File: config.mk
export PLATFORM = asap7
export DESIGN_NAME = gate_mem_responder
export DESIGN_NICKNAME = d
export VERILOG_FILES = /design/src/rtl/gate_tester_pkg.sv /design/src/rtl/byte_ram.sv /design/src/rtl/gate_mem_responder.sv
export SDC_FILE = /design/constraint.sdc
export NUM_CORES = 1
export LEC_CHECK = 0
export BUFFER_PORTS_ARGS = -buffer_cell BUFx3_ASAP7_75t_R
export CAP_MARGIN = 20
export CELL_PAD_IN_SITES_DETAIL_PLACEMENT = 1
export CELL_PAD_IN_SITES_GLOBAL_PLACEMENT = 1
export CORE_ASPECT_RATIO = 0.9
export CORE_MARGIN = 0.75
export CORE_UTILIZATION = 45
export CORNER = BC
export DETAILED_ROUTE_END_ITERATION = 16
export PLACE_DENSITY = 0.87
export SETUP_SLACK_MARGIN = 15.0
export SLEW_MARGIN = 20
export SYNTH_ARGS = -nofsm -noshare
export SYNTH_HDL_FRONTEND = slang
export SYNTH_SLANG_ARGS = --single-unit
export TNS_END_PERCENT = 10
File: constraint.sdc
# times in ps, capacitances in fF
create_clock -name clk -period 450 [get_ports clk]
set_input_delay 45 -clock clk [delete_from_list [all_inputs] [get_ports clk]]
set_output_delay 45 -clock clk [all_outputs]
set_load 5 [all_outputs]
File: src/rtl/gate_tester_pkg.sv
// Shared definitions for the gate tester: command codes, vector memory map
// and the responder state encoding.
package gate_tester_pkg;

  localparam logic [7:0]  CMD_READ     = 8'h00;
  localparam logic [7:0]  CMD_WRITE    = 8'h01;

  localparam logic [15:0] DUT_VEC_ADDR = 16'h0000;
  localparam logic [15:0] INPUT_ADDR   = 16'h0008;

  typedef enum logic [1:0] {
    ST_IDLE,
    ST_WRITE,
    ST_READ_FETCH,
    ST_READ_HOLD
  } resp_state_e;

  function automatic logic cmd_known(input logic [7:0] cmd);
    return (cmd == CMD_READ) || (cmd == CMD_WRITE);
  endfunction

endpackage

File: src/rtl/byte_ram.sv
// Single-port byte memory: synchronous write, registered read with enable.
// The array itself is never reset so vectors survive a controller reset.
module byte_ram #(
  parameter int DEPTH  = 16,
  parameter int DATA_W = 8,
  parameter int AW     = 4
) (
  input  logic              clk,
  input  logic              rst_n,
  input  logic              we_i,
  input  logic              re_i,
  input  logic [AW-1:0]     addr_i,
  input  logic [DATA_W-1:0] wdata_i,
  output logic [DATA_W-1:0] rdata_o
);

  logic [DATA_W-1:0] mem_q [DEPTH];
  logic [DATA_W-1:0] rdata_q;

  always_ff @(posedge clk) begin
    if (we_i) begin
      mem_q[addr_i] <= wdata_i;
    end
  end

  // Output register holds its value while re_i is low, which keeps the
  // presented byte stable for the whole handshake wait.
  always_ff @(posedge clk or negedge rst_n) begin
    if (!rst_n) begin
      rdata_q <= '0;
    end else if (re_i) begin
      rdata_q <= mem_q[addr_i];
    end
  end

  assign rdata_o = rdata_q;

endmodule

File: src/rtl/gate_mem_responder.sv
// Services read/write commands from the verification controller against the
// test-vector byte memory; writes take bytes from the UART receiver.
module gate_mem_responder
  import gate_tester_pkg::*;
#(
  parameter int ADDR_W = 16,
  parameter int DEPTH  = 16,
  parameter int DATA_W = 8
) (
  input  logic              clk,
  input  logic              rst_n,
  input  logic              cmd_valid,
  input  logic [7:0]        command,
  input  logic [ADDR_W-1:0] start_addr,
  input  logic [ADDR_W-1:0] end_addr,
  input  logic              rx_byte_valid,
  input  logic [DATA_W-1:0] rx_byte,
  output logic [DATA_W-1:0] tx_byte,
  output logic              tx_byte_valid,
  input  logic              tx_byte_ready,
  output logic              rx_done,
  output logic              tx_done,
  output logic              busy,
  output logic              cmd_err
);

  localparam int PTR_W = $clog2(DEPTH);

  resp_state_e       state_q;
  logic [PTR_W-1:0]  ptr_q;
  logic [PTR_W-1:0]  end_q;
  logic              tx_valid_q;
  logic              rx_done_q;
  logic              tx_done_q;
  logic              busy_q;
  logic              cmd_err_q;

  logic              cmd_ok;
  logic              ram_we;
  logic              ram_re;

  // Full-width range check; once it passes, the low bits alone address memory.
  assign cmd_ok = cmd_known(command) && (start_addr <= end_addr) &&
                  (end_addr < ADDR_W'(DEPTH));

  assign ram_we = (state_q == ST_WRITE) && rx_byte_valid;
  assign ram_re = (state_q == ST_READ_FETCH);

  byte_ram #(
    .DEPTH  (DEPTH),
    .DATA_W (DATA_W),
    .AW     (PTR_W)
  ) u_ram (
    .clk     (clk),
    .rst_n   (rst_n),
    .we_i    (ram_we),
    .re_i    (ram_re),
    .addr_i  (ptr_q),
    .wdata_i (rx_byte),
    .rdata_o (tx_byte)
  );

  always_ff @(posedge clk or negedge rst_n) begin
    if (!rst_n) begin
      state_q    <= ST_IDLE;
      ptr_q      <= '0;
      end_q      <= '0;
      tx_valid_q <= 1'b0;
      rx_done_q  <= 1'b0;
      tx_done_q  <= 1'b0;
      busy_q     <= 1'b0;
      cmd_err_q  <= 1'b0;
    end else begin
      rx_done_q <= 1'b0;
      tx_done_q <= 1'b0;
      cmd_err_q <= 1'b0;
      case (state_q)
        ST_IDLE: begin
          if (cmd_valid) begin
            if (!cmd_ok) begin
              cmd_err_q <= 1'b1;
            end else begin
              ptr_q   <= start_addr[PTR_W-1:0];
              end_q   <= end_addr[PTR_W-1:0];
              busy_q  <= 1'b1;
              state_q <= (command == CMD_WRITE) ? ST_WRITE : ST_READ_FETCH;
            end
          end
        end
        ST_WRITE: begin
          if (rx_byte_valid) begin
            if (ptr_q == end_q) begin
              rx_done_q <= 1'b1;
              busy_q    <= 1'b0;
              state_q   <= ST_IDLE;
            end else begin
              ptr_q <= ptr_q + 1'b1;
            end
          end
        end
        // The RAM output register captures mem[ptr] on this same edge.
        ST_READ_FETCH: begin
          tx_valid_q <= 1'b1;
          state_q    <= ST_READ_HOLD;
        end
        ST_READ_HOLD: begin
          if (tx_byte_ready) begin
            tx_valid_q <= 1'b0;
            if (ptr_q == end_q) begin
              tx_done_q <= 1'b1;
              busy_q    <= 1'b0;
              state_q   <= ST_IDLE;
            end else begin
              ptr_q   <= ptr_q + 1'b1;
              state_q <= ST_READ_FETCH;
            end
          end
        end
        default: state_q <= ST_IDLE;
      endcase
    end
  end

  assign tx_byte_valid = tx_valid_q;
  assign rx_done       = rx_done_q;
  assign tx_done       = tx_done_q;
  assign busy          = busy_q;
  assign cmd_err       = cmd_err_q;

endmodule

File: asap7_excerpts/config.mk
# From asap7/config.mk (excerpt)
# The design's config.mk overrides what is set with ?=.
export DONT_USE_CELLS          = *x1p*_ASAP7* *xp*_ASAP7*
export DONT_USE_CELLS          += SDF* ICG*
export MIN_ROUTING_LAYER       ?= M2
export MIN_CLK_ROUTING_LAYER   ?= M4
export MAX_ROUTING_LAYER       ?= M7
File: asap7_excerpts/tech.lef
# From asap7/lef/asap7_tech_1x_201209.lef (excerpt)
LAYER M1
  TYPE ROUTING ;
  DIRECTION VERTICAL ;
  PITCH 0.036 ;
  WIDTH 0.018 ;
END M1
LAYER M2
  TYPE ROUTING ;
  DIRECTION HORIZONTAL ;
  WIDTH 0.018 ;
  PITCH 0.045 0.036 ;
END M2
LAYER M3
  TYPE ROUTING ;
  DIRECTION VERTICAL ;
  PITCH 0.036 ;
  WIDTH 0.018 ;
END M3
LAYER M4
  TYPE ROUTING ;
  DIRECTION HORIZONTAL ;
  PITCH 0.048 ;
  WIDTH 0.024 ;
END M4
LAYER M5
  TYPE ROUTING ;
  DIRECTION VERTICAL ;
  PITCH 0.048 ;
  WIDTH 0.024 ;
END M5
LAYER M6
  TYPE ROUTING ;
  DIRECTION HORIZONTAL ;
  PITCH 0.064 ;
  WIDTH 0.032 ;
END M6
LAYER M7
  TYPE ROUTING ;
  DIRECTION VERTICAL ;
  PITCH 0.064 ;
  WIDTH 0.032 ;
  TYPE ROUTING ;
  DIRECTION VERTICAL ;
END M7
# From asap7/lef/asap7sc7p5t_28_R_1x_220121a.lef (excerpt)
SITE asap7sc7p5t
  CLASS CORE ;
  SIZE 0.054 BY 0.270 ;
END asap7sc7p5t
File: asap7_excerpts/setRC.tcl
# From asap7/setRC.tcl (excerpt)
# kohm/um and fF/um, for estimates until the routed wires are extracted.
set_layer_rc -layer M2 -resistance 4.62311E-02 -capacitance 1.84542E-01
set_layer_rc -layer M3 -resistance 3.63251E-02 -capacitance 1.53955E-01
set_layer_rc -layer M4 -resistance 2.03083E-02 -capacitance 1.89434E-01
set_layer_rc -layer M5 -resistance 1.93005E-02 -capacitance 1.71593E-01
set_layer_rc -layer M6 -resistance 1.18619E-02 -capacitance 1.76146E-01
set_layer_rc -layer M7 -resistance 1.25311E-02 -capacitance 1.47030E-01
set_wire_rc -signal -resistance 3.23151E-02 -capacitance 1.73323E-01
set_wire_rc -clock -resistance 5.13971E-02 -capacitance 1.44549E-01
File: asap7_excerpts/cells.lib
/* Excerpt of the cell library that the flow read, with its values unchanged. Cells: for some kinds
   of gate, the type with the most instances after synthesis (run 1). It also covers part of the
   worst setup path after synthesis (run 1). Some of that path's arcs have their delay table, with
   only the index points near the path's slews and loads. Where several tables fit an arc's edges,
   the slowest sets its delay; tables that set no delay on this path are left out. Units and nominal
   conditions, the same in each file, are given once. Other cells, attributes and tables are
   omitted. */
/* asap7/lib/NLDM/asap7sc7p5t_AO_RVT_FF_nldm_211120.lib.gz */
library (asap7sc7p5t_AO_RVT_FF_nldm_211120) {
  delay_model : table_lookup;
  capacitive_load_unit (1,ff);
  leakage_power_unit : "1pW";
  time_unit : "1ps";
  voltage_unit : "1V";
  nom_temperature : 0;
  nom_voltage : 0.77;
  operating_conditions (PVT_0P77V_0C) {
    process : 1;
    temperature : 0;
    voltage : 0.77;
  }
  lu_table_template (delay_template_7x7_x1) {
    variable_1 : input_net_transition;
    variable_2 : total_output_net_capacitance;
  }
  cell (AO21x1_ASAP7_75t_R) {
    area : 0.08748;
    leakage_power () {
      value : 82.0151;
    }
    pin (Y) {
      direction : output;
      function : "(A1 * A2) + (B)";
      max_capacitance : 46.08;
    }
    pin (A1) {
      direction : input;
      capacitance : 0.620008;
    }
    pin (A2) {
      direction : input;
      capacitance : 0.634173;
    }
    pin (B) {
      direction : input;
      capacitance : 0.634463;
    }
  }
  cell (AO21x2_ASAP7_75t_R) {
    area : 0.10206;
    pin (Y) {
      direction : output;
      function : "(A1 * A2) + (B)";
      max_capacitance : 92.16;
      timing () {
        related_pin : "B";
        timing_sense : positive_unate;
        timing_type : combinational;
        when : "(!A1 * A2)";
        cell_fall (delay_template_7x7_x1) {
          index_1 ("10, 20");
          index_2 ("2.88, 5.76");
          values ( \
            "21.7976, 25.9234", \
            "24.0298, 28.1465" \
          );
        }
      }
    }
    pin (A1) {
      direction : input;
      capacitance : 0.619635;
    }
    pin (A2) {
      direction : input;
      capacitance : 0.635558;
    }
    pin (B) {
      direction : input;
      capacitance : 0.635811;
    }
  }
  cell (AO32x1_ASAP7_75t_R) {
    area : 0.11664;
    pin (Y) {
      direction : output;
      function : "(A1 * A2 * A3) + (B1 * B2)";
      max_capacitance : 46.08;
      timing () {
        related_pin : "A2";
        timing_sense : positive_unate;
        timing_type : combinational;
        when : "(A1 * A3 * B1 * !B2)";
        cell_fall (delay_template_7x7_x1) {
          index_1 ("10, 20");
          index_2 ("1.44, 2.88, 5.76");
          values ( \
            "23.839, 27.9285, 35.1319", \
            "26.1286, 30.1894, 37.3923" \
          );
        }
      }
    }
    pin (A1) {
      direction : input;
      capacitance : 0.555933;
    }
    pin (A2) {
      direction : input;
      capacitance : 0.469737;
    }
    pin (A3) {
      direction : input;
      capacitance : 0.517448;
    }
    pin (B1) {
      direction : input;
      capacitance : 0.485909;
    }
    pin (B2) {
      direction : input;
      capacitance : 0.443089;
    }
  }
}
/* asap7/lib/NLDM/asap7sc7p5t_OA_RVT_FF_nldm_211120.lib.gz */
library (asap7sc7p5t_OA_RVT_FF_nldm_211120) {
  lu_table_template (delay_template_7x7_x1) {
    variable_1 : input_net_transition;
    variable_2 : total_output_net_capacitance;
  }
  cell (OA211x2_ASAP7_75t_R) {
    area : 0.11664;
    pin (Y) {
      direction : output;
      function : "(A1 * B * C) + (A2 * B * C)";
      max_capacitance : 92.16;
      timing () {
        related_pin : "B";
        timing_sense : positive_unate;
        timing_type : combinational;
        when : "(A1 * A2 * C)";
        cell_fall (delay_template_7x7_x1) {
          index_1 ("5, 10, 20");
          index_2 ("1.44, 2.88");
          values ( \
            "25.5709, 28.4498", \
            "27.1545, 30.0301", \
            "30.2822, 33.1619" \
          );
        }
      }
      timing () {
        related_pin : "C";
        timing_sense : positive_unate;
        timing_type : combinational;
        when : "(A1 * A2 * B)";
        cell_fall (delay_template_7x7_x1) {
          index_1 ("5, 10, 20");
          index_2 ("1.44, 2.88");
          values ( \
            "27.1437, 30.0481", \
            "28.6706, 31.5883", \
            "31.9513, 34.8739" \
          );
        }
      }
    }
    pin (A1) {
      direction : input;
      capacitance : 0.541166;
    }
    pin (A2) {
      direction : input;
      capacitance : 0.570419;
    }
    pin (B) {
      direction : input;
      capacitance : 0.437017;
    }
    pin (C) {
      direction : input;
      capacitance : 0.447261;
    }
  }
  cell (OAI22x1_ASAP7_75t_R) {
    area : 0.1458;
    pin (Y) {
      direction : output;
      function : "(!A1 * !A2) + (!B1 * !B2)";
      max_capacitance : 46.08;
      timing () {
        related_pin : "B1";
        timing_sense : negative_unate;
        timing_type : combinational;
        when : "(A1 * A2 * !B2)";
        cell_rise (delay_template_7x7_x1) {
          index_1 ("5, 10, 20");
          index_2 ("0.72, 1.44");
          values ( \
            "9.0792, 10.9483", \
            "10.254, 12.1332", \
            "12.2839, 14.3653" \
          );
        }
      }
    }
    pin (A1) {
      direction : input;
      capacitance : 1.19764;
    }
    pin (A2) {
      direction : input;
      capacitance : 1.33519;
    }
    pin (B1) {
      direction : input;
      capacitance : 1.10439;
    }
    pin (B2) {
      direction : input;
      capacitance : 1.24926;
    }
  }
}
/* asap7/lib/NLDM/asap7sc7p5t_SIMPLE_RVT_FF_nldm_211120.lib.gz */
library (asap7sc7p5t_SIMPLE_RVT_FF_nldm_250407) {
  lu_table_template (delay_template_7x7) {
    variable_1 : input_net_transition;
    variable_2 : total_output_net_capacitance;
  }
  cell (AND5x1_ASAP7_75t_R) {
    area : 0.11664;
    pin (Y) {
      direction : output;
      function : "(A * B * C * D * E)";
      max_capacitance : 368.64;
      timing () {
        related_pin : "A";
        timing_sense : positive_unate;
        timing_type : combinational;
        cell_fall (delay_template_7x7) {
          index_1 ("5, 10, 20");
          index_2 ("5.76, 11.52");
          values ( \
            "25.2818, 38.6413", \
            "27.0141, 40.3863", \
            "30.1078, 43.4786" \
          );
        }
      }
    }
    pin (A) {
      direction : input;
      capacitance : 0.565781;
    }
    pin (B) {
      direction : input;
      capacitance : 0.521039;
    }
    pin (C) {
      direction : input;
      capacitance : 0.519626;
    }
    pin (D) {
      direction : input;
      capacitance : 0.519304;
    }
    pin (E) {
      direction : input;
      capacitance : 0.560405;
    }
  }
  cell (NOR2x1_ASAP7_75t_R) {
    area : 0.08748;
    cell_leakage_power : 45.8729;
    leakage_power () {
      value : 45.8729;
    }
    pin (Y) {
      direction : output;
      function : "(!A * !B)";
      max_capacitance : 46.08;
    }
    pin (A) {
      direction : input;
      capacitance : 1.08944;
    }
    pin (B) {
      direction : input;
      capacitance : 1.10419;
    }
  }
  cell (XNOR2x1_ASAP7_75t_R) {
    area : 0.17496;
    pin (Y) {
      direction : output;
      function : "(A * B) + (!A * !B)";
      max_capacitance : 46.08;
      timing () {
        related_pin : "A";
        timing_sense : positive_unate;
        timing_type : combinational;
        when : "B";
        cell_fall (delay_template_7x7) {
          index_1 ("5, 10");
          index_2 ("0.72, 1.44, 2.88");
          values ( \
            "13.1358, 14.6932, 17.6057", \
            "14.6472, 16.2286, 19.1849" \
          );
        }
      }
    }
    pin (A) {
      direction : input;
      capacitance : 1.68122;
    }
    pin (B) {
      direction : input;
      capacitance : 1.69924;
    }
  }
}
/* asap7/lib/NLDM/asap7sc7p5t_SEQ_RVT_FF_nldm_220123.lib */
library (asap7sc7p5t_SEQ_RVT_FF_nldm_220123) {
  cell (DFFHQNx1_ASAP7_75t_R) {
    area : 0.2916;
    leakage_power () {
      value : 150.698;
    }
    pin (QN) {
      direction : output;
      function : "IQN";
      max_capacitance : 46.08;
    }
    pin (CLK) {
      direction : input;
      capacitance : 0.52201;
    }
    pin (D) {
      direction : input;
      capacitance : 0.62135;
    }
    ff (IQN,IQNN) {
      clocked_on : "CLK";
      next_state : "!D";
    }
  }
}
Cells and area after synthesis (run 1), for the excerpt's cell types:

Cells by type
* AO21x1: number 173, total area 15.134 µm²
* DFFHQNx1: number 128, total area 37.325 µm²
* NOR2x1: number 109, total area 9.535 µm²
* OA211x2: number 41, total area 4.782 µm²
* XNOR2x1: number 2, total area 0.350 µm²
* OAI22x1: number 2, total area 0.292 µm²
* AND5x1: number 2, total area 0.233 µm²
* AO32x1: number 1, total area 0.117 µm²
* AO21x2: number 1, total area 0.102 µm²
* types not in the excerpt (31): number 426, total area 44.119 µm²
* total: number 885, total area 111.989 µm²

Cell delays on the worst setup path before layout (run 1):

Ideal clock, no wire load.

* path type: input to register
* arrival at the input port: 45.0 ps

Arcs
* XNOR2x1: arc A -> Y, edges fall -> fall, input transition 0.0 ps, output load 0.44 fF, arc delay 11.0 ps, arrival at the output 56.0 ps
* OA211x2: arc C -> Y, edges fall -> fall, input transition 7.5 ps, output load 1.04 fF, arc delay 27.1 ps, arrival at the output 83.1 ps
* OA211x2: arc B -> Y, edges fall -> fall, input transition 10.3 ps, output load 1.20 fF, arc delay 26.7 ps, arrival at the output 109.9 ps
* AND5x1: arc A -> Y, edges fall -> fall, input transition 10.6 ps, output load 1.57 fF, arc delay 17.5 ps, arrival at the output 127.4 ps
* AO32x1: arc A2 -> Y, edges fall -> fall, input transition 11.0 ps, output load 1.87 fF, arc delay 25.3 ps, arrival at the output 152.7 ps
* AO21x2: arc B -> Y, edges fall -> fall, input transition 14.2 ps, output load 4.46 fF, arc delay 25.0 ps, arrival at the output 177.7 ps
* OA211x2: arc B -> Y, edges fall -> fall, input transition 15.5 ps, output load 1.10 fF, arc delay 28.2 ps, arrival at the output 205.9 ps
* OAI22x1: arc B1 -> Y, edges fall -> rise, input transition 10.4 ps, output load 0.62 fF, arc delay 10.1 ps, arrival at the output 216.0 ps

* arrival: 216.0 ps
* required time: 434.6 ps
* slack: 218.6 ps

==> tab_implementation.tex, run 1 <==
\begin{tabular}{lr}
\hline
Metric & Value \\
\hline
\multicolumn{2}{l}{\textbf{CTS}} \\
Deepest level of the CTS H-tree & 4 \\
Clock root buffer master & BUFx4\_ASAP7\_75t\_R \\
Clock network latency to the later pin of the worst-skew pair & 65 ps \\
Maximum clock insertion buffer count & 2 \\
Clock slew at the register clock pins of the worst setup and hold paths & $\sim$13 ps \\
Number of clock buffers inserted by TritonCTS & 17 \\
TritonCTS clock tree & done \\
CTS sink cnt & 151 \\
\multicolumn{2}{l}{\textbf{Die}} \\
Die outline width & between 15 and 20 um \\
Die Footprint & roughly 300 sq um \\
Io pins & 66 \\
Effective utilization at floorplan & 0.4549 \\
Placement Rows & 55 \\
Die Height & between 15 and 20 um \\
Core footprint & between 200 and 250 sq um \\
\multicolumn{2}{l}{\textbf{Placement}} \\
DP Wirelength & 1597 um \\
Placed standard-cell area & about 120 sq um \\
Minimum setup slack after placement & approximately 150 ps \\
Final weighted congestion in routability-driven placement & $\sim$0.55 \\
Port Buffers & between 60 and 70 \\
Number of placed cells counting well taps & between 1000 and 1500 \\
\multicolumn{2}{l}{\textbf{GRT}} \\
Overall track demand over capacity in global routing & 0.1018 \\
Number of global-route vias before repair & between 7000 and 8000 \\
M4 layer usage reported by global route & 0.02228 \\
M3 track utilization from global routing & 0.2049 \\
Global routing M2 resource utilization & 0.2453 \\
Top Usage Layer GRT & M2 \\
Remaining global-route overflow & 0 \\
First-pass GRT wire length & between 3000 and 4000 um \\
Largest net degree at the start of global routing & between 90 and 100 \\
\multicolumn{2}{l}{\textbf{Route}} \\
Vias & between 7000 and 8000 \\
Violation count after the first detailed-routing iteration & between 200 and 250 \\
Detailed Routing Iterations Pass 1 & 3 \\
Remaining design rule violation count & 0 \\
Final Routed Wirelength & 2429 um \\
Vias/cell & about 7.4 \\
Avg WL per Cell & $\sim$2.3 um \\
Post-route ant nets & 0 \\
\multicolumn{2}{l}{\textbf{Yosys}} \\
Cell variety after synth & 40 \\
Post-Syn Instances & around 890 \\
Post-synthesis sequential area ratio & 0.4111 \\
Count of warnings emitted by yosys & 1 \\
Syn avg cell area & roughly 0.13 sq um \\
Netlist area before placement & 112.0 sq um \\
Register bit count reported by yosys & around 150 \\
\multicolumn{2}{l}{\textbf{Critical path}} \\
Critical Setup Path Class & reg2reg \\
Crit-path slowest cell & AND2x2\_ASAP7\_75t\_R \\
Endpoint kind of the worst setup timing path & flip-flop \\
Data arrival, critical path & 373 ps \\
Cell-by-cell trace of the critical path & BUFx6f > AND2x2 > AO21x1 > OR2x2 > OA211x2 > OR3x1 > AND3x1 > AOI21x1 \\
R2R setup slack & 124 ps \\
Worst stage delay on the critical path & 51 ps \\
Kind of start point of the critical path & flip-flop \\
Worst-path maximum fanout & 92 \\
Required time at the endpoint of the critical path & roughly 500 ps \\
Largest delay share family, worst path & simple AND/OR/NAND/NOR gates \\
Crit path buf inv count & 1 \\
\multicolumn{2}{l}{\textbf{Cells and area}} \\
Layout Utilization & 0.5080 \\
Post-route insts no fill & $\sim$1100 \\
Diode insertion count for antenna repair & 0 \\
Post-route design area & 125.1 sq um \\
FILL cells & 1617 \\
Most common cell after layout, fill and taps aside & AO21x1\_ASAP7\_75t\_R \\
Signed area change from the synthesized netlist to the final layout & 11.67\% \\
Nets & 997 \\
Fraction of final layout cells with drive strength greater than 1 & 0.2842 \\
Commonest non-fill, non-tap cells in the layout & 173 x AO21x1\_ASAP7\_75t\_R, 128 x DFFHQNx1\_ASAP7\_75t\_R, 109 x NOR2x1\_ASAP7\_75t\_R \\
\multicolumn{2}{l}{\textbf{Timing}} \\
Achievable frequency & 3070 MHz \\
Final count of negative-setup-slack endpoints & 0 \\
Slew Limit Headroom & 0.1844 \\
Slack of the critical path & 124.3 ps \\
Total count of hold-check failures in the final report & 0 \\
Setup TNS & 0 ps \\
Final worst-path cycle share & 0.7239 \\
Setup skew after layout & between 5 and 6 ps \\
Setup repair after global routing missed its margin & no \\
Slew of the pin with the lowest slew margin & 261.0 ps \\
Final min period & around 330 ps \\
Slew Limit Fails & 0 \\
Post-Route Hold Slack & a little over 5 ps \\
\multicolumn{2}{l}{\textbf{Power}} \\
Worst IR drop on VDD & approximately 6.9 mV \\
Power, Total & $\sim$2.6 mW \\
Leak pwr & about 77 nW \\
Power per cell area & around 21000 nW/um\^{}2 \\
\multicolumn{2}{l}{\textbf{Worst hold path}} \\
Hold WC Path Type & in2reg \\
\multicolumn{2}{l}{\textbf{Run status}} \\
Outcome & finished, final reports clean \\
\multicolumn{2}{l}{\textbf{Flow run}} \\
Max Cap Violations & 0 \\
\hline
\end{tabular}
-- registers in the layout, indices dropped and copies added, names as in the netlist, 2 cells and up --
register,cells
u_ram.mem_q,128
end_q,4
u_ram.rdata_o,8
ptr_q,4
state_q,2
-- Yosys cell counts, drive strengths merged --
library cell | n | area, sq um
AND2 | 55 | 4.928
AND3 | 35 | 3.091
AND4 | 2 | 0.2187
AND5 | 2 | 0.2333
AO21 | 174 | 15.24
AO211 | 1 | 0.2333
AO22 | 4 | 0.5249
AO221 | 1 | 0.1458
AO32 | 1 | 0.1166
AOI21 | 13 | 1.516
AOI211 | 1 | 0.1750
AOI22 | 13 | 1.895
BUF | 56 | 4.359
DFFASRHQN | 23 | 8.719
DFFHQN | 128 | 37.32
INV | 70 | 3.106
MAJ | 3 | 0.3937
NAND2 | 51 | 4.461
NOR2 | 109 | 9.535
NOR3 | 1 | 0.1604
OA21 | 22 | 2.245
OA211 | 41 | 4.782
OAI21 | 16 | 1.866
OAI22 | 2 | 0.2916
OR2 | 26 | 2.274
OR3 | 14 | 1.225
OR4 | 6 | 0.6124
TIEHI | 1 | 0.04374
XNOR2 | 10 | 1.633
XOR2 | 4 | 0.6415
-- power breakdown --
group | switching [mW] | total [mW] | internal (mW)
Clock | 0.246 | 0.513 | 0.267
Combinational | 0.518 | 1.11 | 0.588
Sequential | 0.161 | 1.02 | 0.861
-- area by class of cell --
type                    instances  area [sq um]  share of cell area
flip-flops and latches        151         46.04              0.3682
clock inverters                13         2.974             0.02378
repair buffers                 74         6.444             0.05153
multi-input cells             607         58.44              0.4673
clock buffers                  19         3.835             0.03066
inverters                      70         3.106             0.02483
well taps                     110         3.208             0.02565
tie cells                      23         1.006            0.008045
-- worst min-delay path, stage by stage --
cell	delay (ps)
BUFx3_ASAP7_75t_R	12
INVx1_ASAP7_75t_R	6
OR3x1_ASAP7_75t_R	11
OAI21x1_ASAP7_75t_R	5
-- final timing paths --
| kind | start | endpoint | depth (start not counted) |
|---|---|---|---|
| setup reg to reg | ptr_q[1] | u_ram.rdata_o[0] | 8 |
| min in group asynchronous | rst_n | u_ram.rdata_o[5] | 4 |
| hold reg to reg | end_q[0] | end_q[0] | 1 |
| setup / recovery | ptr_q[1] | u_ram.rdata_o[0] | 8 |
| hold / removal | end_addr[2] | end_q[2] | 4 |
| max in group asynchronous | rst_n | u_ram.rdata_o[3] | 5 |
-- cell families (layout without fill, tap and decap cells) --
logic type | after synthesis | count (layout) | share of synthesized area
buffers and inverters | 126 | 176 | 0.06666
AND/OR/NAND/NOR | 301 | 301 | 0.2388
flip-flops | 151 | 151 | 0.4111
other | 1 | 23 | 0.0003906
XOR/XNOR | 14 | 14 | 0.02031
AO/OA/AOI/OAI | 289 | 289 | 0.2592
adder cells (fa/ha/maj) | 3 | 3 | 0.003515
-- layer usage --
metal  share of wire  routed length (um)  up-vias
M5             0.022                  54        0
M4             0.071                 172       58
M3              0.49                1195      351
M6                 0                   0        0
M2              0.41                1007     4450
M7                 0                   0        -
M1                 -                   -     3061
-- repair_timing --
item | 4_1_cts | 5_1_grt
hold buffers | 6 | 0
endpoints found under the hold margin | 26 | 0
gates resized for setup | 0 | 0
setup buffers | 0 | 0
Note: power is estimated with default switching activity, not from simulation.
==> inputs of run 2 (changes only) <==
--- a/config.mk
+++ b/config.mk
@@ -5,6 +5,7 @@
 export SDC_FILE = /design/constraint.sdc
 export NUM_CORES = 1
 export LEC_CHECK = 0
+export ABC_AREA = 1
 export BUFFER_PORTS_ARGS = -buffer_cell BUFx3_ASAP7_75t_R
 export CAP_MARGIN = 20
 export CELL_PAD_IN_SITES_DETAIL_PLACEMENT = 1
@@ -14,7 +15,7 @@
 export CORE_UTILIZATION = 45
 export CORNER = BC
 export DETAILED_ROUTE_END_ITERATION = 16
-export PLACE_DENSITY = 0.87
+export PLACE_DENSITY = 0.88
 export SETUP_SLACK_MARGIN = 15.0
 export SLEW_MARGIN = 20
 export SYNTH_ARGS = -nofsm -noshare
==> constraint.sdc (replaced) <==
# times in ps, capacitances in fF
create_clock -name clk -period 320 [get_ports clk]
set_input_delay 32 -clock clk [delete_from_list [all_inputs] [get_ports clk]]
set_output_delay 32 -clock clk [all_outputs]
set_load 5 [all_outputs]
==> run 2 against run 1 <==
  * Clock skew decreased by 1.2 ps
  * Largest power group is now registers
  * Highest routed layer unchanged
  * Global-route usage decreased by 0.20 points
  * Area after synthesis increased by 5.4%
  * Die area increased by 4.9%
  * Clock-buffer cell count increased by 4
  * Critical path depth decreased by 2
==> tab_implementation.tex, run 2 <==
\begin{tabular}{lr}
\hline
Metric & Value \\
\hline
\multicolumn{2}{l}{\textbf{Run status}} \\
Outcome & finished, final reports clean \\
\multicolumn{2}{l}{\textbf{Yosys}} \\
Register bit count reported by yosys & between 150 and 200 \\
Cell taking the most area after synthesis & DFFHQNx1\_ASAP7\_75t\_R \\
Combinational family with the most area after synthesis & compound AO/OA/AOI/OAI gates \\
Area share of fa/ha/maj cells after synthesis & 0 \\
Cell variety after synth & 28 \\
Yosys top cell area share & 0.3163 \\
Count leader, synth & INVx1\_ASAP7\_75t\_R \\
Synthesized-area fraction occupied by ao, oa, aoi and oai cells & 0.2561 \\
Basic-gate share of the synthesized area counting and, or, nand and nor cells & 0.2193 \\
Post-synthesis sequential area ratio & 0.3902 \\
Syn avg cell area & 0.1187 sq um \\
Most frequent cells after synthesis & 203 x INVx1\_ASAP7\_75t\_R, 177 x NOR2x1\_ASAP7\_75t\_R, 148 x AO21x1\_ASAP7\_75t\_R \\
Count of warnings emitted by yosys & 1 \\
Fraction of registers with async set/reset & 0.1523 \\
Post-Syn Instances & 994 \\
Xor and xnor area share after synthesis & 0.02854 \\
Netlist area before placement & 118.0 sq um \\
Cell types with the largest area share after synthesis & DFFHQNx1\_ASAP7\_75t\_R 32\%, NOR2x1\_ASAP7\_75t\_R 13\%, AO21x1\_ASAP7\_75t\_R 11\%, INVx1\_ASAP7\_75t\_R 7.5\%, DFFASRHQNx1\_ASAP7\_75t\_R 7.4\% \\
Commonest register cell after synthesis & DFFHQNx1\_ASAP7\_75t\_R \\
\multicolumn{2}{l}{\textbf{Timing}} \\
Slew Limit Headroom & 0.5601 \\
Setup skew after layout & 3.882 ps \\
Slew Limit Fails & 0 \\
Slew of the pin with the lowest slew margin & approximately 140 ps \\
Setup TNS & 0 ps \\
Total count of hold-check failures in the final report & 0 \\
Achievable frequency & between 3000 and 4000 MHz \\
Final min period & 252.3 ps \\
Setup repair after global routing missed its margin & no \\
Final worst-path cycle share & 0.7886 \\
Final count of negative-setup-slack endpoints & 0 \\
\multicolumn{2}{l}{\textbf{Critical path}} \\
R2R setup slack & between 60 and 70 ps \\
Data arrival, critical path & 309 ps \\
Worst reg2reg startpoint & ptr\_q[0] \\
Critical Setup Path Class & reg2reg \\
Endpoint kind of the worst setup timing path & flip-flop \\
Kind of start point of the critical path & flip-flop \\
Required time at the endpoint of the critical path & 377 ps \\
Logic depth of the worst register-to-register path & 6 \\
Worst-path maximum fanout & 20 \\
Critical register-to-register path endpoint & u\_ram.rdata\_o[2] \\
\multicolumn{2}{l}{\textbf{CTS}} \\
Clock slew at the register clock pins of the worst setup and hold paths & around 13 ps \\
Deepest level of the CTS H-tree & 4 \\
Maximum clock insertion buffer count & 2 \\
TritonCTS clock tree & done \\
Post-CTS resize count & 0 \\
Clock root buffer master & BUFx4\_ASAP7\_75t\_R \\
Clock network latency to the later pin of the worst-skew pair & 63 ps \\
Number of clock buffers inserted by TritonCTS & 17 \\
CTS sink cnt & approximately 150 \\
\multicolumn{2}{l}{\textbf{Power}} \\
Internal & approximately 2.1 mW \\
Sequential share of power & 0.404 \\
Clock group share of total power & 0.254 \\
Power per cell area & 23640 nW/um\^{}2 \\
Switch share & 0.3254 \\
Worst IR drop on VDD & between 7 and 8 mV \\
Net switching power & roughly 1.0 mW \\
Leak pwr & between 70 and 80 nW \\
Logic gate share of total power & 0.342 \\
\multicolumn{2}{l}{\textbf{Cells and area}} \\
Area taken by multi-input logic gates & between 50 and 60 sq um \\
Post-route insts no fill & roughly 1200 \\
Nets & about 1100 \\
Number of flip-flops under the largest register name & roughly 130 \\
Post-route design area & about 130 sq um \\
FILL cells & approximately 1800 \\
Largest Register & u\_ram.mem\_q \\
Fraction of final layout cells with drive strength greater than 1 & 0.1854 \\
Commonest non-fill, non-tap cells in the layout & 203 x INVx1\_ASAP7\_75t\_R, 177 x NOR2x1\_ASAP7\_75t\_R, 148 x AO21x1\_ASAP7\_75t\_R \\
Most common cell after layout, fill and taps aside & INVx1\_ASAP7\_75t\_R \\
Area taken by flip-flops and latches & 46.04 sq um \\
Diode insertion count for antenna repair & 0 \\
Signed area change from the synthesized netlist to the final layout & 13.38\% \\
\multicolumn{2}{l}{\textbf{Die}} \\
Die Footprint & $\sim$310 sq um \\
Die outline width & around 19 um \\
Core footprint & roughly 260 sq um \\
Io pins & 66 \\
Effective utilization at floorplan & 0.4588 \\
Placement Rows & 56 \\
Die Height & 16.86 um \\
\multicolumn{2}{l}{\textbf{Route}} \\
Violation count after the first detailed-routing iteration & between 150 and 200 \\
Vias/cell & 6.870 \\
Vias & 8368 \\
Post-route ant nets & 0 \\
Detailed Routing Iterations Pass 1 & 4 \\
Final Routed Wirelength & around 2500 um \\
Avg WL per Cell & roughly 2.0 um \\
Remaining design rule violation count & 0 \\
\multicolumn{2}{l}{\textbf{Worst hold path}} \\
Worst Hold Depth & 4 \\
Hold WC Path Type & in2reg \\
End point of the worst hold path & ptr\_q[1] \\
Worst min-delay path startpoint & start\_addr[1] \\
\multicolumn{2}{l}{\textbf{Flow run}} \\
Max Cap Violations & 0 \\
\multicolumn{2}{l}{\textbf{Placement}} \\
DP Wirelength & around 1800 um \\
Number of placed cells counting well taps & approximately 1200 \\
Placed standard-cell area & between 100 and 150 sq um \\
Port Buffers & 65 \\
Final weighted congestion in routability-driven placement & between 0.5 and 0.6 \\
\multicolumn{2}{l}{\textbf{GRT}} \\
First-pass GRT wire length & roughly 4000 um \\
Largest net degree at the start of global routing & 34 \\
Number of global-route vias before repair & 8219 \\
Overall track demand over capacity in global routing & 0.09980 \\
Remaining global-route overflow & 0 \\
\hline
\end{tabular}
==> run 2: changes by cell type after synthesis, moves of 20 or more <==
cell                 previous run  this run
AO22x1_ASAP7_75t_R              4        53
AND2x2_ASAP7_75t_R             53        11
NOR2x1_ASAP7_75t_R            109       177
AO21x1_ASAP7_75t_R            173       148
OA211x2_ASAP7_75t_R            41         0
OR2x2_ASAP7_75t_R              26         0
INVx1_ASAP7_75t_R              68       203
AND3x1_ASAP7_75t_R             33        13
==> run 2: worst max-delay path, stage by stage, from the launching register on <==
cell and delay (ps):
DFFASRHQNx1_ASAP7_75t_R 59, NOR2x1_ASAP7_75t_R 48, BUFx3_ASAP7_75t_R 40, AO22x1_ASAP7_75t_R 25
OA21x2_ASAP7_75t_R 19, OR3x1_ASAP7_75t_R 25, OA22x2_ASAP7_75t_R 22
==> run 2: cells by family after synthesis <==
kind of cell | count (synthesis)
xor+xnor | 21
flops | 151
simple gates | 284
other cells | 1
compound gates | 286
buf+inv | 251
==> run 2: area by class of cell <==
class	instances	area share
Clock buffer	23	0.04000
Clock inverter	9	0.007738
Inverter	206	0.06789
Multi-Input combinational cell	591	0.4445
Sequential cell	151	0.3442
Tap cell	112	0.02441
Tie cell	23	0.007520
Timing Repair Buffer	103	0.06375
==> run 2: worst max-delay path by stage <==
stage / startpoint / end / slack [ps]
after global routing: ptr_q[0] / u_ram.rdata_o[2] / 63
after global placement: ptr_q[0] / u_ram.rdata_o[2] / 79
final: ptr_q[0] / u_ram.rdata_o[2] / 68
after CTS: ptr_q[0] / u_ram.rdata_o[2] / 74
after floorplan: ptr_q[2] / u_ram.mem_q[10][6] / 104
after detailed placement: ptr_q[2] / u_ram.mem_q[11][2] / 74
==> run 2: per-layer routing <==
metal,wire [um],GRT usage,vias to the layer above
M5,58,0.01649,0
M2,969,0.2307,4551
M7,0,0,-
M6,0,0,0
M4,211,0.02252,75
M3,1246,0.2131,420
M1,-,-,3322
==> run 2: repair_timing <==
action                                 4_1_cts  5_1_grt
endpoints found under the hold margin       38        2
setup endpoints to repair                    0        0
hold buffers                                31        2
setup buffers                                0        0
==> run 2: power groups by stage <==
| stage | sequential (mW) | clock, mW | combinational (mW) |
|---|---|---|---|
| 2_1_floorplan | 1.29 | 0 | 0.901 |
| 3_3_place_gp | 1.30 | 0 | 1.05 |
| 3_5_place_dp | 1.30 | 0 | 1.06 |
| 4_1_cts | 1.28 | 0.806 | 1.08 |
| 5_1_grt | 1.29 | 0.827 | 1.13 |
| 6_report | 1.28 | 0.803 | 1.08 |
==> run 2: metrics by stage <==
step / setup WS [ps] / hold WS, ps / util / total power, mW
after detailed placement: 74.48 / 36.37 / 0.4860 / 2.364
after floorplan: 104.4 / 15.10 / - / 2.190
after global routing: 63.34 / 3.648 / 0.5202 / 3.249
final: 67.66 / 4.737 / 0.5202 / 3.162
after CTS: 74.18 / 0.02589 / 0.5196 / 3.164
after global placement: 78.71 / 37.80 / 0.4860 / 2.348
==> inputs of run 3 (changes only) <==
--- a/config.mk
+++ b/config.mk
@@ -12,7 +12,7 @@
 export CELL_PAD_IN_SITES_GLOBAL_PLACEMENT = 1
 export CORE_ASPECT_RATIO = 0.9
 export CORE_MARGIN = 0.75
-export CORE_UTILIZATION = 45
+export CORE_UTILIZATION = 43
 export CORNER = BC
 export DETAILED_ROUTE_END_ITERATION = 16
 export PLACE_DENSITY = 0.88
==> constraint.sdc (replaced) <==
# times in ps, capacitances in fF
create_clock -name clk -period 210 [get_ports clk]
set_input_delay 21 -clock clk [delete_from_list [all_inputs] [get_ports clk]]
set_output_delay 21 -clock clk [all_outputs]
set_load 5 [all_outputs]
==> run 3 against run 2 <==
  * Setup slack worse by 60 ps
  * Sequential power is 51% higher
  * Wire length is 7.0% higher
  * First-iteration DRC count is 8.2% lower
  * Clock skew is 4.7 ps higher
  * Critical path type unchanged
  * Die area is 4.3% higher
==> tab_implementation.tex, run 3 (synthesis gave the netlist of run 2 again) <==
\begin{tabular}{lr}
\hline
Metric & Value \\
\hline
\multicolumn{2}{l}{\textbf{Run status}} \\
Outcome & finished, final reports clean \\
\multicolumn{2}{l}{\textbf{Cells and area}} \\
Post-route design area & $\sim$140 sq um \\
Commonest non-fill, non-tap cells in the layout & 199 x INVx1\_ASAP7\_75t\_R, 173 x NOR2x1\_ASAP7\_75t\_R, 148 x AO21x1\_ASAP7\_75t\_R \\
Largest Register & u\_ram.mem\_q \\
Nets & between 1000 and 1500 \\
Fraction of final layout cells with drive strength greater than 1 & 0.2472 \\
Signed area change from the synthesized netlist to the final layout & 18.79\% \\
Number of flip-flops under the largest register name & about 130 \\
Most common cell after layout, fill and taps aside & INVx1\_ASAP7\_75t\_R \\
Diode insertion count for antenna repair & 0 \\
\multicolumn{2}{l}{\textbf{Worst hold path}} \\
End point of the worst hold path & ptr\_q[2] \\
Worst min-delay path startpoint & start\_addr[2] \\
Worst Hold Depth & 5 \\
Hold WC Path Type & in2reg \\
\multicolumn{2}{l}{\textbf{Route}} \\
Avg WL per Cell & 2.085 um \\
Vias & between 8000 and 9000 \\
Detailed Routing Iterations Pass 1 & 4 \\
Final Routed Wirelength & about 2700 um \\
Violation count after the first detailed-routing iteration & approximately 150 \\
Vias/cell & roughly 6.7 \\
Remaining design rule violation count & 0 \\
Post-route ant nets & 0 \\
\multicolumn{2}{l}{\textbf{GRT}} \\
First-pass GRT wire length & around 4200 um \\
Number of global-route vias before repair & roughly 8400 \\
Overall track demand over capacity in global routing & 0.09923 \\
Remaining global-route overflow & 0 \\
Largest net degree at the start of global routing & 25 \\
\multicolumn{2}{l}{\textbf{Timing}} \\
Setup TNS & 0 ps \\
Final count of negative-setup-slack endpoints & 0 \\
Slew of the pin with the lowest slew margin & between 80 and 90 ps \\
Slew Limit Fails & 0 \\
Slew Limit Headroom & 0.7404 \\
Total count of hold-check failures in the final report & 0 \\
Setup repair after global routing missed its margin & yes \\
Post-Route Hold Slack & 2.943 ps \\
Achievable frequency & around 4900 MHz \\
Final worst-path cycle share & 0.9631 \\
Final min period & 202.3 ps \\
Setup skew after layout & 8.534 ps \\
\multicolumn{2}{l}{\textbf{Critical path}} \\
Required time at the endpoint of the critical path & roughly 270 ps \\
R2R setup slack & approximately 7.7 ps \\
Largest delay share family, worst path & compound AO/OA/AOI/OAI gates \\
Crit path buf inv count & 2 \\
Critical Setup Path Class & reg2reg \\
Endpoint kind of the worst setup timing path & flip-flop \\
Kind of start point of the critical path & flip-flop \\
Worst stage delay on the critical path & $\sim$47 ps \\
Worst reg2reg startpoint & ptr\_q[0] \\
Worst-path maximum fanout & 19 \\
CP Depth & 7 \\
Logic depth of the worst register-to-register path & 7 \\
Cell-by-cell trace of the critical path & INVx1 > NOR2x2 > BUFx6f > AO22x1 > OA21x2 > OR3x1 > OA22x2 \\
Data arrival, critical path & about 260 ps \\
Critical register-to-register path endpoint & u\_ram.rdata\_o[1] \\
Crit-path slowest cell & DFFASRHQNx1\_ASAP7\_75t\_R \\
\multicolumn{2}{l}{\textbf{Placement}} \\
Final weighted congestion in routability-driven placement & approximately 0.56 \\
Placed standard-cell area & $\sim$130 sq um \\
DP Wirelength & approximately 1800 um \\
Port Buffers & between 60 and 70 \\
\multicolumn{2}{l}{\textbf{Power}} \\
Power per cell area & approximately 35000 nW/um\^{}2 \\
Worst IR drop on VDD & approximately 10 mV \\
Leak pwr & 86.02 nW \\
\multicolumn{2}{l}{\textbf{CTS}} \\
Deepest level of the CTS H-tree & 4 \\
Clock network latency to the later pin of the worst-skew pair & 66 ps \\
TritonCTS clock tree & done \\
Clock root buffer master & BUFx4\_ASAP7\_75t\_R \\
CTS sink cnt & 151 \\
Maximum clock insertion buffer count & 2 \\
Post-CTS setup-driven buffer insertion count & 0 \\
Number of clock buffers inserted by TritonCTS & 17 \\
Clock slew at the register clock pins of the worst setup and hold paths & 13 ps \\
\multicolumn{2}{l}{\textbf{Die}} \\
Io pins & 66 \\
Core footprint & between 200 and 300 sq um \\
Die outline width & approximately 19 um \\
Die Height & about 17 um \\
Die Footprint & 326.4 sq um \\
Effective utilization at floorplan & 0.4396 \\
Placement Rows & 57 \\
\multicolumn{2}{l}{\textbf{Flow run}} \\
Max Cap Violations & 0 \\
\hline
\end{tabular}
==> run 3: cell types whose count changed in the layout (fill, tap and decap cells not counted), moves of 3 or more <==
cell                 previous run  this run
INVx1_ASAP7_75t_R             203       199
BUFx6f_ASAP7_75t_R              0        11
INVx2_ASAP7_75t_R               1         4
BUFx2_ASAP7_75t_R              33        52
NOR2x2_ASAP7_75t_R              2         6
NOR2x1_ASAP7_75t_R            177       173
AND3x1_ASAP7_75t_R             13         9
AND3x4_ASAP7_75t_R              0         4
BUFx3_ASAP7_75t_R              70        95
NAND2x1_ASAP7_75t_R            60        45
NAND2x2_ASAP7_75t_R             4        19
==> run 3: layout make-up <==
| type | count | area, sq um |
|---|---|---|
| Tap cell | 114 | 3.324 |
| Multi-Input combinational cell | 591 | 61.16 |
| Tie cell | 23 | 1.006 |
| Clock inverter | 7 | 0.5978 |
| Fill cell | 1902 | 128.3 |
| Inverter | 206 | 9.156 |
| Sequential cell | 151 | 46.04 |
| Clock buffer | 25 | 5.176 |
| Timing Repair Buffer | 158 | 13.71 |
==> run 3: what timing repair did <==
| action | 4_1_cts | 5_1_grt |
|---|---|---|
| setup endpoints to repair | 12 | 69 |
| cloned | 0 | 1 |
| gates resized for setup | 3 | 6 |
| hold buffers | 46 | 6 |
| hold endpoints to repair | 50 | 7 |
==> run 3: where the power goes <==
| group | internal (mW) | leakage (nW) | switching, mW |
|---|---|---|---|
| clock network | 0.707 | 5.37 | 0.453 |
| registers | 1.79 | 23.4 | 0.140 |
| logic | 0.834 | 57.3 | 1.04 |
| total | 3.33 | 86.0 | 1.63 |
==> run 3: per-stage QoR <==
| step | power, mW | utilization | cells | worst slack (ps) |
|---|---|---|---|---|
| after floorplan | 3.372 | - | 1016 | 10.95 |
| after global placement | 3.738 | 0.4848 | 1190 | 3.335 |
| after global routing | 5.107 | 0.5222 | 1275 | 3.363 |
| after detailed placement | 3.768 | 0.4848 | 1190 | -2.236 |
| after CTS | 4.937 | 0.5193 | 1268 | 11.29 |
| final | 4.967 | 0.5222 | 1275 | 7.749 |
==> run 3: per-layer routing <==
layer  global-route usage  wire (um)  vias to the layer above
M1                      -          -                     3432
M7                      0          0                        -
M6                      0          0                        0
M5                0.02104         66                        0
M4                0.02120        200                       74
M2                 0.2263       1026                     4723
M3                 0.2121       1365                      361
==> run 3: worst max-delay path by stage <==
stage / from / end / slack (ps)
2_1_floorplan: ptr_q[0] / u_ram.mem_q[14][5] / 11
3_3_place_gp: start_addr[13] / end_q[1] / 3
3_5_place_dp: start_addr[13] / end_q[1] / -2
4_1_cts: ptr_q[0] / u_ram.rdata_o[6] / 11
5_1_grt: ptr_q[1] / u_ram.rdata_o[6] / 3
6_report: ptr_q[0] / u_ram.rdata_o[1] / 8
==> run 3: worst min-delay path, cell delays in order <==
cell and delay [ps]:
BUFx3_ASAP7_75t_R 13, AND2x2_ASAP7_75t_R 14, AO21x1_ASAP7_75t_R 14, NAND3x1_ASAP7_75t_R 12
NAND2x1_ASAP7_75t_R 6
